**config.mk**
```make
export PLATFORM = asap7
export DESIGN_NAME = useq
export DESIGN_NICKNAME = d
export VERILOG_FILES = /design/src/rtl/useq.sv
export SDC_FILE = /design/constraint.sdc
export NUM_CORES = 1
export LEC_CHECK = 0
export BUFFER_PORTS_ARGS = -buffer_cell BUFx2_ASAP7_75t_R
export CAP_MARGIN = 20
export CORE_MARGIN = 0.5
export CORE_UTILIZATION = 50
export CORNER = TC
export CTS_BUF_LIST = BUFx8_ASAP7_75t_R
export DETAILED_ROUTE_END_ITERATION = 10
export PLACE_DENSITY = 0.86
export SLEW_MARGIN = 15
export SYNTH_ARGS = -nofsm -noshare
export SYNTH_HDL_FRONTEND = slang
export SYNTH_SLANG_ARGS = --single-unit
```
**constraint.sdc**
```tcl
# times in ps, capacitances in fF
create_clock -name clk -period 700 [get_ports clk]
set_input_delay 35 -clock clk [delete_from_list [all_inputs] [get_ports clk]]
set_output_delay 35 -clock clk [all_outputs]
set_load 0.5 [all_outputs]
```
**src/rtl/useq.sv**
```systemverilog
// Microcode step sequencer: latches opcode/operand bytes from the fetch stream and
// steps the microcode ROM index until end-of-instruction, with halt, stall and traps.
module useq #(
   parameter int unsigned STEPS         = 8,
   parameter int unsigned FETCH_TIMEOUT = 16
) (
   input  logic                       clk,
   input  logic                       rst,
   input  logic                       fetch_valid,
   input  logic [7:0]                 fetch_data,
   output logic                       fetch_ready,
   input  logic [1:0]                 len_in,
   input  logic                       uend,
   input  logic                       stall,
   input  logic                       halt,
   output logic [7:0]                 insn,
   output logic [7:0]                 d1,
   output logic [7:0]                 d2,
   output logic [7:0]                 d3,
   output logic [$clog2(STEPS)-1:0]   is,
   output logic                       exec,
   output logic                       retire,
   output logic                       halted,
   output logic                       fault
);

   localparam int unsigned IW = $clog2(STEPS);
   localparam logic [IW-1:0] IS_LAST = IW'(STEPS - 1);
   localparam int unsigned WW = (FETCH_TIMEOUT > 1) ? $clog2(FETCH_TIMEOUT) : 1;
   localparam logic [WW-1:0] WAIT_LAST = WW'((FETCH_TIMEOUT > 0) ? FETCH_TIMEOUT - 1 : 0);
   localparam bit TO_EN = (FETCH_TIMEOUT != 0);

   typedef enum logic [2:0] {
      StFetchOp,
      StDecode,
      StFetchOpr,
      StExec,
      StHalt,
      StFault
   } state_e;

   state_e          state_q, state_d;
   logic [7:0]      insn_q, insn_d;
   logic [7:0]      d1_q, d1_d, d2_q, d2_d, d3_q, d3_d;
   logic [IW-1:0]   is_q, is_d;
   logic [WW-1:0]   wait_q, wait_d;
   logic [1:0]      opr_q, opr_d;
   logic [1:0]      len_q, len_d;
   logic            armed_q;
   logic            take;

   // armed_q keeps fetch_ready low until the first edge after reset release
   assign fetch_ready = armed_q && (state_q == StFetchOp || state_q == StFetchOpr);
   assign take        = fetch_valid & fetch_ready;

   assign insn = insn_q;
   assign d1   = d1_q;
   assign d2   = d2_q;
   assign d3   = d3_q;

   always_ff @(posedge clk or negedge rst) begin
      if (!rst) begin
         state_q <= StFetchOp;
         insn_q  <= '0;
         d1_q    <= '0;
         d2_q    <= '0;
         d3_q    <= '0;
         is_q    <= '0;
         wait_q  <= '0;
         opr_q   <= '0;
         len_q   <= '0;
         armed_q <= 1'b0;
      end else begin
         state_q <= state_d;
         insn_q  <= insn_d;
         d1_q    <= d1_d;
         d2_q    <= d2_d;
         d3_q    <= d3_d;
         is_q    <= is_d;
         wait_q  <= wait_d;
         opr_q   <= opr_d;
         len_q   <= len_d;
         armed_q <= 1'b1;
      end
   end

   always_comb begin
      state_d = state_q;
      insn_d  = insn_q;
      d1_d    = d1_q;
      d2_d    = d2_q;
      d3_d    = d3_q;
      is_d    = is_q;
      wait_d  = wait_q;
      opr_d   = opr_q;
      len_d   = len_q;
      exec    = 1'b0;
      retire  = 1'b0;
      halted  = 1'b0;
      fault   = 1'b0;
      is      = '0;

      // starved-fetch watchdog, shared by both fetch states
      if (state_q == StFetchOp || state_q == StFetchOpr) begin
         if (take) begin
            wait_d = '0;
         end else if (!fetch_valid && TO_EN) begin
            if (wait_q == WAIT_LAST) state_d = StFault;
            else                     wait_d  = wait_q + WW'(1);
         end
      end

      case (state_q)
         StFetchOp: begin
            if (take) begin
               insn_d  = fetch_data;
               d1_d    = '0;
               d2_d    = '0;
               d3_d    = '0;
               state_d = StDecode;
            end
         end
         StDecode: begin
            if (len_in == 2'd0) begin
               state_d = StExec;
            end else begin
               len_d   = len_in;
               opr_d   = '0;
               state_d = StFetchOpr;
            end
         end
         StFetchOpr: begin
            if (take) begin
               case (opr_q)
                  2'd0:    d1_d = fetch_data;
                  2'd1:    d2_d = fetch_data;
                  default: d3_d = fetch_data;
               endcase
               if (opr_q == len_q - 2'd1) state_d = StExec;
               else                       opr_d   = opr_q + 2'd1;
            end
         end
         StExec: begin
            exec = 1'b1;
            is   = is_q;
            if (stall) begin
               is_d = is_q;
            end else if (uend) begin
               retire  = 1'b1;
               is_d    = '0;
               state_d = halt ? StHalt : StFetchOp;
            end else if (is_q == IS_LAST) begin
               is_d    = '0;
               state_d = StFault;
            end else begin
               is_d = is_q + IW'(1);
            end
         end
         StHalt: begin
            halted = 1'b1;
            if (!halt) state_d = StFetchOp;
         end
         StFault: begin
            fault = 1'b1;
         end
         default: begin
            state_d = StFault;
         end
      endcase
   end

endmodule

```
==> run metrics, run 1 <==
clock share of power 0.147; r2r worst-path depth 5; final wirelength around 580 microns; Worst-Margin Slew ~210 ps; Final Max Slew Viols 0; cell total after placement 408; hold depth 2; DR vias/cell 5.84; Reg-to-Reg Start state_q[1]; Post-CTS Setup Bufs 0; Pint between 0.2 and 0.25 mW; Yosys top cell area share 0.490; final setup vio count 0; synth unique cells 32; fraction of layout cells with a size suffix above 1 0.302; number of detailed-route iterations in the first pass 3; grt ovf 0; pwr dens roughly 8400 mW/mm^2; Max Cap Viol 0; Skew-Pair Late Insertion Delay 49 ps; die area 90.7 sq um; area leader, netlist DFFASRHQNx1; Sink Count 47; Ys Warns 1; Critical Path End Type primary output; num ports 56; Post-DP HPWL 443 microns; vias in the first global route roughly 2300; M4 wire length 58 microns; CTS Buf Count 5; Layout Cells excl Fill 416; Comb power frac 0.434; Synth area leaders DFFASRHQNx1, AO21x1, NOR2x1; Worst Setup Start Kind flop; Setup Crit Path Kind flop to primary output; Storage cell area between 15 and 20 sq um; M2 WL 218 microns; Critical Path Fanout Max 19; reg2reg end state_q[0]; Avg Cell Area, Syn roughly 0.14 sq um; slew margin rel. 0.343; switching share of power 0.373; footprint of the multi-input gates 14.5 sq um; cell count after synthesis 257; Clock Skews between 2 and 2.5 ps; Worst Path Required ~670 ps; GPL Wtd Cong ~0.55; synthesis-to-layout area growth 19.5%; row count 31; DRT antenna net count 0; Final Cycle Share 0.476; Lkg Pwr 30.1 nW; Post-route DRC 0; final net count approximately 370; fin crit period 333 ps; first-pass GRT wire length 976 microns; Core Region 71.0 sq um; die height 9.53 microns; Post-Route Setup TNS 0 ps; input/output buffers 55; Starting DRT DRC Count 33; cts repair resizes 0; Die X 9.53 microns; H-tree levels 2; hold crit path type input pin to flop; vias roughly 2400; RSZ-0062 raised after global routing no; Cell Area, Synth 36.3 sq um; all-layer global routing usage 0.0852; #FFs+latches synth 47; number of fill cells in the layout 369; largest net degree at the start of global routing between 40 and 50; ant diodes 0; Seq/Total Area, Yosys 0.490; clk slew on worst S/H paths approximately 18 ps; deepest clock path buffer count 2; CTS tree built; Synth async-reset ratio 1.00; NetSw ~0.14 mW; Hold Vio Cnt, Final 0; Root Buffer BUFx8; Reg2Reg Setup Slack approximately 410 ps; CP startpoint state_q[1]; Most used DFF post-synth DFFASRHQNx1; Initial Util 0.512; Avg WL per Cell 1.40 microns; status complete, no violations; fmax about 3000 MHz; CP arrival ~300 ps; crit path to retire; M3 WL ~280 microns; Worst IR Drop VDD 0.00210 V; Seq pwr share 0.419; Post-CTS Hold Fix Bufs 0
registers in the layout (all words and copies together) (netlist names):
register  flops
d2            8
d1            8
is_q          3
insn          8
armed_q       1
d3            8
wait_q        4
len_q         2
opr_q         2
state_q       3
power groups by stage:
stage	Combinational (mW)	Sequential, mW	Clock (mW)
2_1_floorplan	0.142	0.140	0
3_3_place_gp	0.156	0.154	0
3_5_place_dp	0.158	0.155	0
4_1_cts	0.159	0.153	0.0543
5_1_grt	0.167	0.155	0.0566
6_report	0.158	0.153	0.0537
cell type report:
class                           count  area share
Multi-Input combinational cell    148       0.334
Clock inverter                      3     0.00537
Inverter                           48      0.0483
Sequential cell                    47       0.410
Tap cell                           62      0.0416
Clock buffer                        5      0.0201
Timing Repair Buffer               55      0.0923
Tie cell                           48      0.0483
metal layers:
metal,share of wire,GRT usage,vias up
M4,0.10,0.0304,28
M5,0.040,0.0326,0
M2,0.37,0.189,1303
M3,0.48,0.167,139
M7,0,0,-
M6,0,0,0
M1,-,-,961
worst min path at each step:
stage / startpoint / to
detailed placement: fetch_valid / wait_q[0]
global placement: is_q[2] / is_q[2]
floorplan: rst / armed_q
finish: fetch_valid / wait_q[0]
global route: fetch_valid / wait_q[0]
CTS: fetch_valid / wait_q[0]
cells by family (layout without fill, tap and decap cells):
group	after synthesis	after routing	synth area share
flip-flops	47	47	0.490
other	1	48	0.00120
AO/OA/AOI/OAI	66	66	0.183
AND/OR/NAND/NOR	81	81	0.212
XOR/XNOR	1	1	0.00441
buffers and inverters	61	111	0.110
cells in the mapped netlist (all sizes together) (2+ instances only):
library cell	count
AOI21	5
AO32	2
OR3	6
AND4	2
NAND2	7
INV	48
NOR2	33
OR4	3
DFFASRHQN	47
OAI22	2
OR2	2
AO21	37
AND2	13
OAI21	3
BUF	13
OA21	13
OA211	2
AND3	13
cells in the final DEF, fill, tap and decap left out, types with 2 or more instances in the layout:
cell type    netlist  routed
AO21x1            31      31
OAI21x1            3       3
OR4x1              3       3
NOR2x2             4       4
NAND2x1            6       6
AO32x1             2       2
OA211x2            2       2
DFFASRHQNx1       47      47
BUFx8              0       5
AO21x2             6       6
NOR2x1            29      29
TIEHIx1            1      48
AND3x1            13      13
AOI21x1            5       5
OA21x2            13      13
OR3x1              6       6
BUFx2              4      55
OAI22x1            2       2
INVx1             48      48
AND2x2            13      13
worst max-delay path: stages, from the launching register on:
cell and delay (ps):
DFFASRHQNx1 120, NOR2x1 50, AND3x1 35, AND2x2 24, BUFx2 18
stage by stage:
step | instance area, sq um | setup slack, ps | hold WS, ps | util | power [mW]
after floorplan | 38.4 | 456 | 13.8 | - | 0.282
after global placement | 42.3 | 415 | 56.9 | 0.596 | 0.310
after detailed placement | 42.3 | 409 | 58.7 | 0.596 | 0.313
after CTS | 43.4 | 368 | 4.18 | 0.612 | 0.366
after global routing | 43.4 | 353 | 4.36 | 0.612 | 0.379
final | 43.4 | 367 | 4.71 | 0.612 | 0.364
Power figures use the tool's default switching activity.
==> run 2: changes to the inputs <==
- ABC_AREA: default -> 1
- PLACE_DENSITY: 0.86 -> 0.88
- clock period: 700 -> 276 ps (I/O delays scaled with it)
==> run metrics, run 2 <==
status complete, but fails checks; failing checks hold timing; row count 32 (+3.2%); fin crit period between 200 and 300 ps; Post-Route Setup TNS 0 ps (unchanged); Starting DRT DRC Count 56 (+70%); Most used DFF post-synth DFFASRHQNx1; simple-gate share of the synthesized area 0.238 (+0.0264); die area 98.7 sq um (+8.7%); Core Region 76.5 sq um (+7.8%); CTS Buf Count 5 (unchanged); DRT antenna net count 0 (unchanged); CP Cell Sequence BUFx3, OR3x2, NOR2x1, BUFx2; Clock Skews 2.72 ps (+0.236 ps); Critical Path Fanout Max 8 (-11); Sink Count 47 (unchanged); DR vias/cell 5.80 (-0.72%); Post-route DRC 0 (unchanged); pwr dens 23000 mW/mm^2 (+170%); GPL Wtd Cong 0.551 (+0.27%); Final Cycle Share 0.967; num ports 56 (unchanged); Lkg Pwr 33.9 nW (+13%); ant diodes 0 (unchanged); Cell Area, Synth 39.9 sq um (+9.8%); overall power consumption 1.13 mW (+210%); XOR/XNOR Fraction of Synth Area 0.00804 (+0.00363); grt ovf 0 (unchanged); deepest clock path buffer count 2 (unchanged); Worst path slowest cell DFFASRHQNx1; Avg WL per Cell 1.42 microns (+1.3%); Skew-Pair Late Insertion Delay 48 ps (about the same); synth unique cells 26 (-19%); final setup vio count 0 (unchanged); input/output buffers 55 (unchanged); Final Max Slew Viols 0 (unchanged); commonest cells in the netlist INVx1, DFFASRHQNx1, OAI21x1; final wirelength 672 microns (+15%); Root Buffer BUFx8; Post-CTS Setup Bufs 0 (unchanged); Avg Cell Area, Syn 0.138 sq um (-2.7%); first-pass GRT wire length 1.13 mm (+16%); top-count cell post-synth INVx1; H-tree levels 2 (unchanged); clk slew on worst S/H paths 18 ps (about the same); Critical Path End Type primary output; all-layer global routing usage 0.0881 (+0.00294); Worst IR Drop VDD 0.00644 V (+210%); Adder-Cell Fraction of Synth Area 0 (unchanged); vias in the first global route 2570 (+10%); fraction of layout cells with a size suffix above 1 0.290 (-0.0120); Compound-Gate Fraction of Synth Area 0.193 (+0.0100); Max stage delay on crit path 71 ps (-49 ps); RSZ-0062 raised after global routing no; #FFs+latches synth 47 (unchanged); Post-DP HPWL 522 microns (+18%); vias 2750 (+13%); Hold Vio Cnt, Final 5 (+5); cell count after synthesis 290 (+13%); die height 9.93 microns (+4.3%); Worst Path Required 262 ps (-403 ps); Setup Crit Path Kind flop to primary output; Max Cap Viol 0 (unchanged); Synth area leaders DFFASRHQNx1, OAI21x1, NAND2x1; fin util 0.640 (+0.0282); Seq/Total Area, Yosys 0.446 (-0.0437); fmax about 3700 MHz; CTS tree built; area leader, netlist DFFASRHQNx1; Initial Util 0.522 (+0.00930); largest family of logic cells by synthesized area simple AND/OR/NAND/NOR gates; slew margin rel. 0.316 (-0.0269); synthesis-to-layout area growth 22.8%; final net count 425 (+15%); commonest non-fill, non-tap cell in the layout BUFx2; Worst-Margin Slew 219 ps (+8.62 ps); Worst Setup Start Kind flop; Yosys top cell area share 0.446 (-0.0437); Die X 9.93 microns (+4.3%); most frequent cells in the layout BUFx2, INVx1, TIEHIx1; largest net degree at the start of global routing 48 (unchanged); Synth async-reset ratio 1.00 (unchanged); hold slack -2.18 ps (-6.89 ps); hold crit path type input pin to asynchronous set/reset pin; Reg2Reg Setup Slack 28 ps (-382 ps); number of detailed-route iterations in the first pass 2 (-1); CP arrival 253 ps (-45 ps); Ys Warns 1 (unchanged)
## run 2: what timing repair did
item,4_1_cts,5_1_grt
hold buffers,12,0
endpoints found under the hold margin,13,0
resized for setup,1,0
setup endpoints to repair,1,0
## run 2: path summary, 6_finish.rpt
| path | end | cells after the start | startpoint |
|---|---|---|---|
| worst max-delay path | is[0] | 4 | state_q[0] |
| worst min-delay path | d1[4] | 1 | rst |
| worst max register to register | d2[5] | 6 | state_q[2] |
| worst min register to register | wait_q[1] | 1 | wait_q[1] |
| max in group asynchronous | opr_q[1] | 1 | rst |
| min in group clk | opr_q[0] | 4 | len_in[0] |
## run 2: cells by family after synthesis
group | count (synthesis)
and+or+nand+nor | 97
buffers and inverters | 73
AOI/OAI and AO/OA | 70
DFF | 47
other | 1
xor gates and xnor gates | 2
## run 2: power by group
part	total [mW]	internal, mW	switching, mW
registers	0.370	0.318	0.0524
clock network	0.132	0.0655	0.0668
logic	0.624	0.269	0.355
## run 2: per-stage QoR
| step | area [sq um] | hold WS [ps] | std cells | setup WS [ps] |
|---|---|---|---|---|
| after floorplan | 42.0 | -7.36 | 337 | 25.2 |
| after CTS | 49.0 | 1.79 | 474 | 9.21 |
| after global routing | 49.0 | 2.68 | 474 | 4.50 |
| after global placement | 47.0 | 39.9 | 454 | 32.5 |
| final | 49.0 | -2.18 | 474 | 9.16 |
| after detailed placement | 47.0 | 40.3 | 454 | 27.3 |
## run 2: layout make-up
cell class                 count  area (sq um)
clock inverter                 3         0.190
fill                         408          27.5
multi-input combinational    169          17.5
inverter                      60          2.65
timing repair buffer          78          5.96
sequential                    47          17.8
tie                           48          2.10
clock buffer                   5         0.875
tap                           64          1.87
## run 2: worst max-delay path: cells and delay by family (launching register included)
kind	cells	cell delay (ps)
and+or+nand+nor	2	74
DFF	1	71
buffers and inverters	2	58
## run 2: layer usage
| layer | vias up | global-route usage | wire length [microns] |
|---|---|---|---|
| M1 | 1077 | - | - |
| M2 | 1491 | 0.200 | 242 |
| M3 | 159 | 0.181 | 341 |
| M4 | 23 | 0.0286 | 70 |
| M5 | 0 | 0.0198 | 17 |
| M6 | 0 | 0 | 0 |
| M7 | - | 0 | 0 |
==> run 3: changes to the inputs <==
- CTS_BUF_LIST: BUFx8_ASAP7_75t_R -> BUFx4_ASAP7_75t_R BUFx8_ASAP7_75t_R
- PLACE_DENSITY: 0.88 -> 0.85
- clock period: 276 -> 315 ps (I/O delays scaled with it)
==> run metrics, run 3 (synthesized netlist as in run 2, its figures left out) <==
fmax 3410 MHz; most frequent cells in the layout BUFx2, INVx1, TIEHIx1; Place WS 50.4 ps (+23.2 ps); die height 9.93 microns (unchanged); Seq pwr share 0.340 (+0.012); Post-route DRC 0 (unchanged); H-tree levels 2 (unchanged); hold depth 4; largest net degree at the start of global routing 48 (unchanged); all-layer global routing usage 0.0925 (+0.00439); Worst path slowest cell DFFASRHQNx1; Skew-Pair Late Insertion Delay 57 ps (+9 ps); RSZ-0062 raised after global routing no; Lkg Pwr 33.5 nW (-1.2%); fraction of layout cells with a size suffix above 1 0.306 (+0.0160); Core Region 76.5 sq um (unchanged); Post-DP HPWL 537 microns (+2.8%); ant diodes 0 (unchanged); CTS Buf Count 5 (unchanged); Worst IR Drop VDD 0.00542 V (-16%); first-pass GRT wire length 1.18 mm (+3.6%); grt ovf 0 (unchanged); GPL Wtd Cong 0.532 (-3.4%); Max stage delay on crit path 70 ps (about the same); Starting DRT DRC Count 23 (-59%); layer with the highest usage M3; Critical Path End Type primary output; final net count 434 (+2.1%); fin util 0.642 (+0.00210); pwr dens 19400 mW/mm^2 (-16%); hold path start fetch_valid; design area 49.1 sq um (+0.33%); DP Area 46.6 sq um (-0.99%); Die X 9.93 microns (unchanged); input/output buffers 55 (unchanged); Min-Delay Endpoint wait_q[3]; Initial Util 0.522 (unchanged); row count 32 (unchanged); M2 usage 0.196 (-0.00459); Final Max Slew Viols 0 (unchanged); Pint 0.545 mW (-16%); status complete, no violations; num ports 56 (unchanged); synthesis-to-layout area growth 23.2%; vias in the first global route 2722 (+5.9%); number of fill cells in the layout 416 (+2.0%); NetSw 0.410 mW (-14%); reg2reg end d2[2]; Worst Setup Start Kind flop; final setup vio count 0 (unchanged); switching share of power 0.429 (+0.00823); number of detailed-route iterations in the first pass 2 (unchanged); vias 2768 (+0.65%); Reg2Reg Setup Slack 51 ps (+23 ps); Comb power frac 0.562 (+0.008); r2r worst-path depth 5 (-1); Max Cap Viol 0 (unchanged); slew margin rel. 0.337 (+0.0208); Setup Crit Path Kind flop to primary output; fin crit period 293 ps; Worst Path Required 299 ps (+37 ps); CP arrival 277 ps (+24 ps); Worst-Margin Slew 212 ps (-6.66 ps); hold crit path type input pin to flop; DR vias/cell 5.74 (-1.0%); die area 98.7 sq um (unchanged); CP Cell Sequence BUFx3, INVx1, OR3x2, NOR2x1, BUFx2; clock share of power 0.098 (-0.019); M4 Use GR 0.0236 (-0.00497); M3 usage 0.202 (+0.0203); CTS tree built; Sink Count 47 (unchanged); Clock Skews 3.31 ps (+0.586 ps); Root Buffer BUFx4; Final Cycle Share 0.930; deepest clock path buffer count 2 (unchanged); Avg WL per Cell 1.42 microns (+0.24%); Post-Route Setup TNS 0 ps (unchanged); Reg-to-Reg Start state_q[0]; Hold Vio Cnt, Final 0 (-5); final wirelength 685 microns (+1.9%); Post-CTS Setup Bufs 0 (unchanged); clk slew on worst S/H paths 25 ps (+7 ps); setup ws final 22.0 ps (+12.8 ps); Critical Path Fanout Max 8 (unchanged); DRT antenna net count 0 (unchanged); commonest non-fill, non-tap cell in the layout BUFx2
run 3: cell types whose count changed in the layout (fill, tap and decap cells not counted):
cell    before  now
BUFx2       67   80
INVx1       59   58
BUFx3        9    7
BUFx4        0    5
BUFx6f       2    0
BUFx8        5    1
INVx3        2    0
INVx2        2    3
run 3: worst max path at each step:
stage	startpoint	end	slack, ps	depth (start not counted)
2_1_floorplan	state_q[0]	d2[0]	64	8
3_3_place_gp	state_q[2]	d2[6]	54	5
3_5_place_dp	state_q[0]	d2[2]	50	5
4_1_cts	state_q[2]	is[0]	12	5
5_1_grt	state_q[2]	is[0]	11	5
6_report	state_q[2]	is[0]	22	5
run 3: final cells by class:
cell class                      count  area, sq um  share of cell area
Sequential cell                    47         17.8               0.363
Multi-Input combinational cell    169         17.5               0.357
Timing Repair Buffer               87         6.44               0.131
Inverter                           60         2.65              0.0540
Tie cell                           48         2.10              0.0427
Tap cell                           64         1.87              0.0380
Clock buffer                        6        0.685              0.0139
Clock inverter                      1       0.0583             0.00119
run 3: stage by stage:
| stage | cells | hold slack (ps) | total power [mW] |
|---|---|---|---|
| finish | 482 | 1.15 | 0.955 |
| global placement | 450 | 42.0 | 0.853 |
| floorplan | 337 | -5.41 | 0.771 |
| CTS | 482 | 0.527 | 0.959 |
| detailed placement | 450 | 42.3 | 0.863 |
| global route | 482 | 0.0378 | 0.997 |
run 3: power by group through the flow:
| stage | combinational (mW) | sequential (mW) | clock (mW) |
|---|---|---|---|
| 6_report | 0.537 | 0.324 | 0.0939 |
| 3_5_place_dp | 0.534 | 0.330 | 0 |
| 5_1_grt | 0.569 | 0.330 | 0.0984 |
| 3_3_place_gp | 0.524 | 0.329 | 0 |
| 4_1_cts | 0.540 | 0.325 | 0.0942 |
| 2_1_floorplan | 0.451 | 0.321 | 0 |
run 3: per-layer routing:
layer	part of all wire	up-vias	wire (microns)
M2	0.36	1496	244
M4	0.089	26	61
M7	0	-	0
M6	0	0	0
M3	0.53	152	361
M5	0.026	0	18
M1	-	1094	-
run 3: worst max-delay path, delay by kind of cell (launching register included):
family | cells | cell delay, ps
DFF | 1 | 70
buffers and inverters | 3 | 74
and+or+nand+nor | 2 | 74
run 3: timing repair:
action / 4_1_cts / 5_1_grt
hold buffers: 25 / 0
resized for setup: 0 / 1
hold endpoints to repair: 27 / 0
endpoints found under the setup margin: 0 / 1
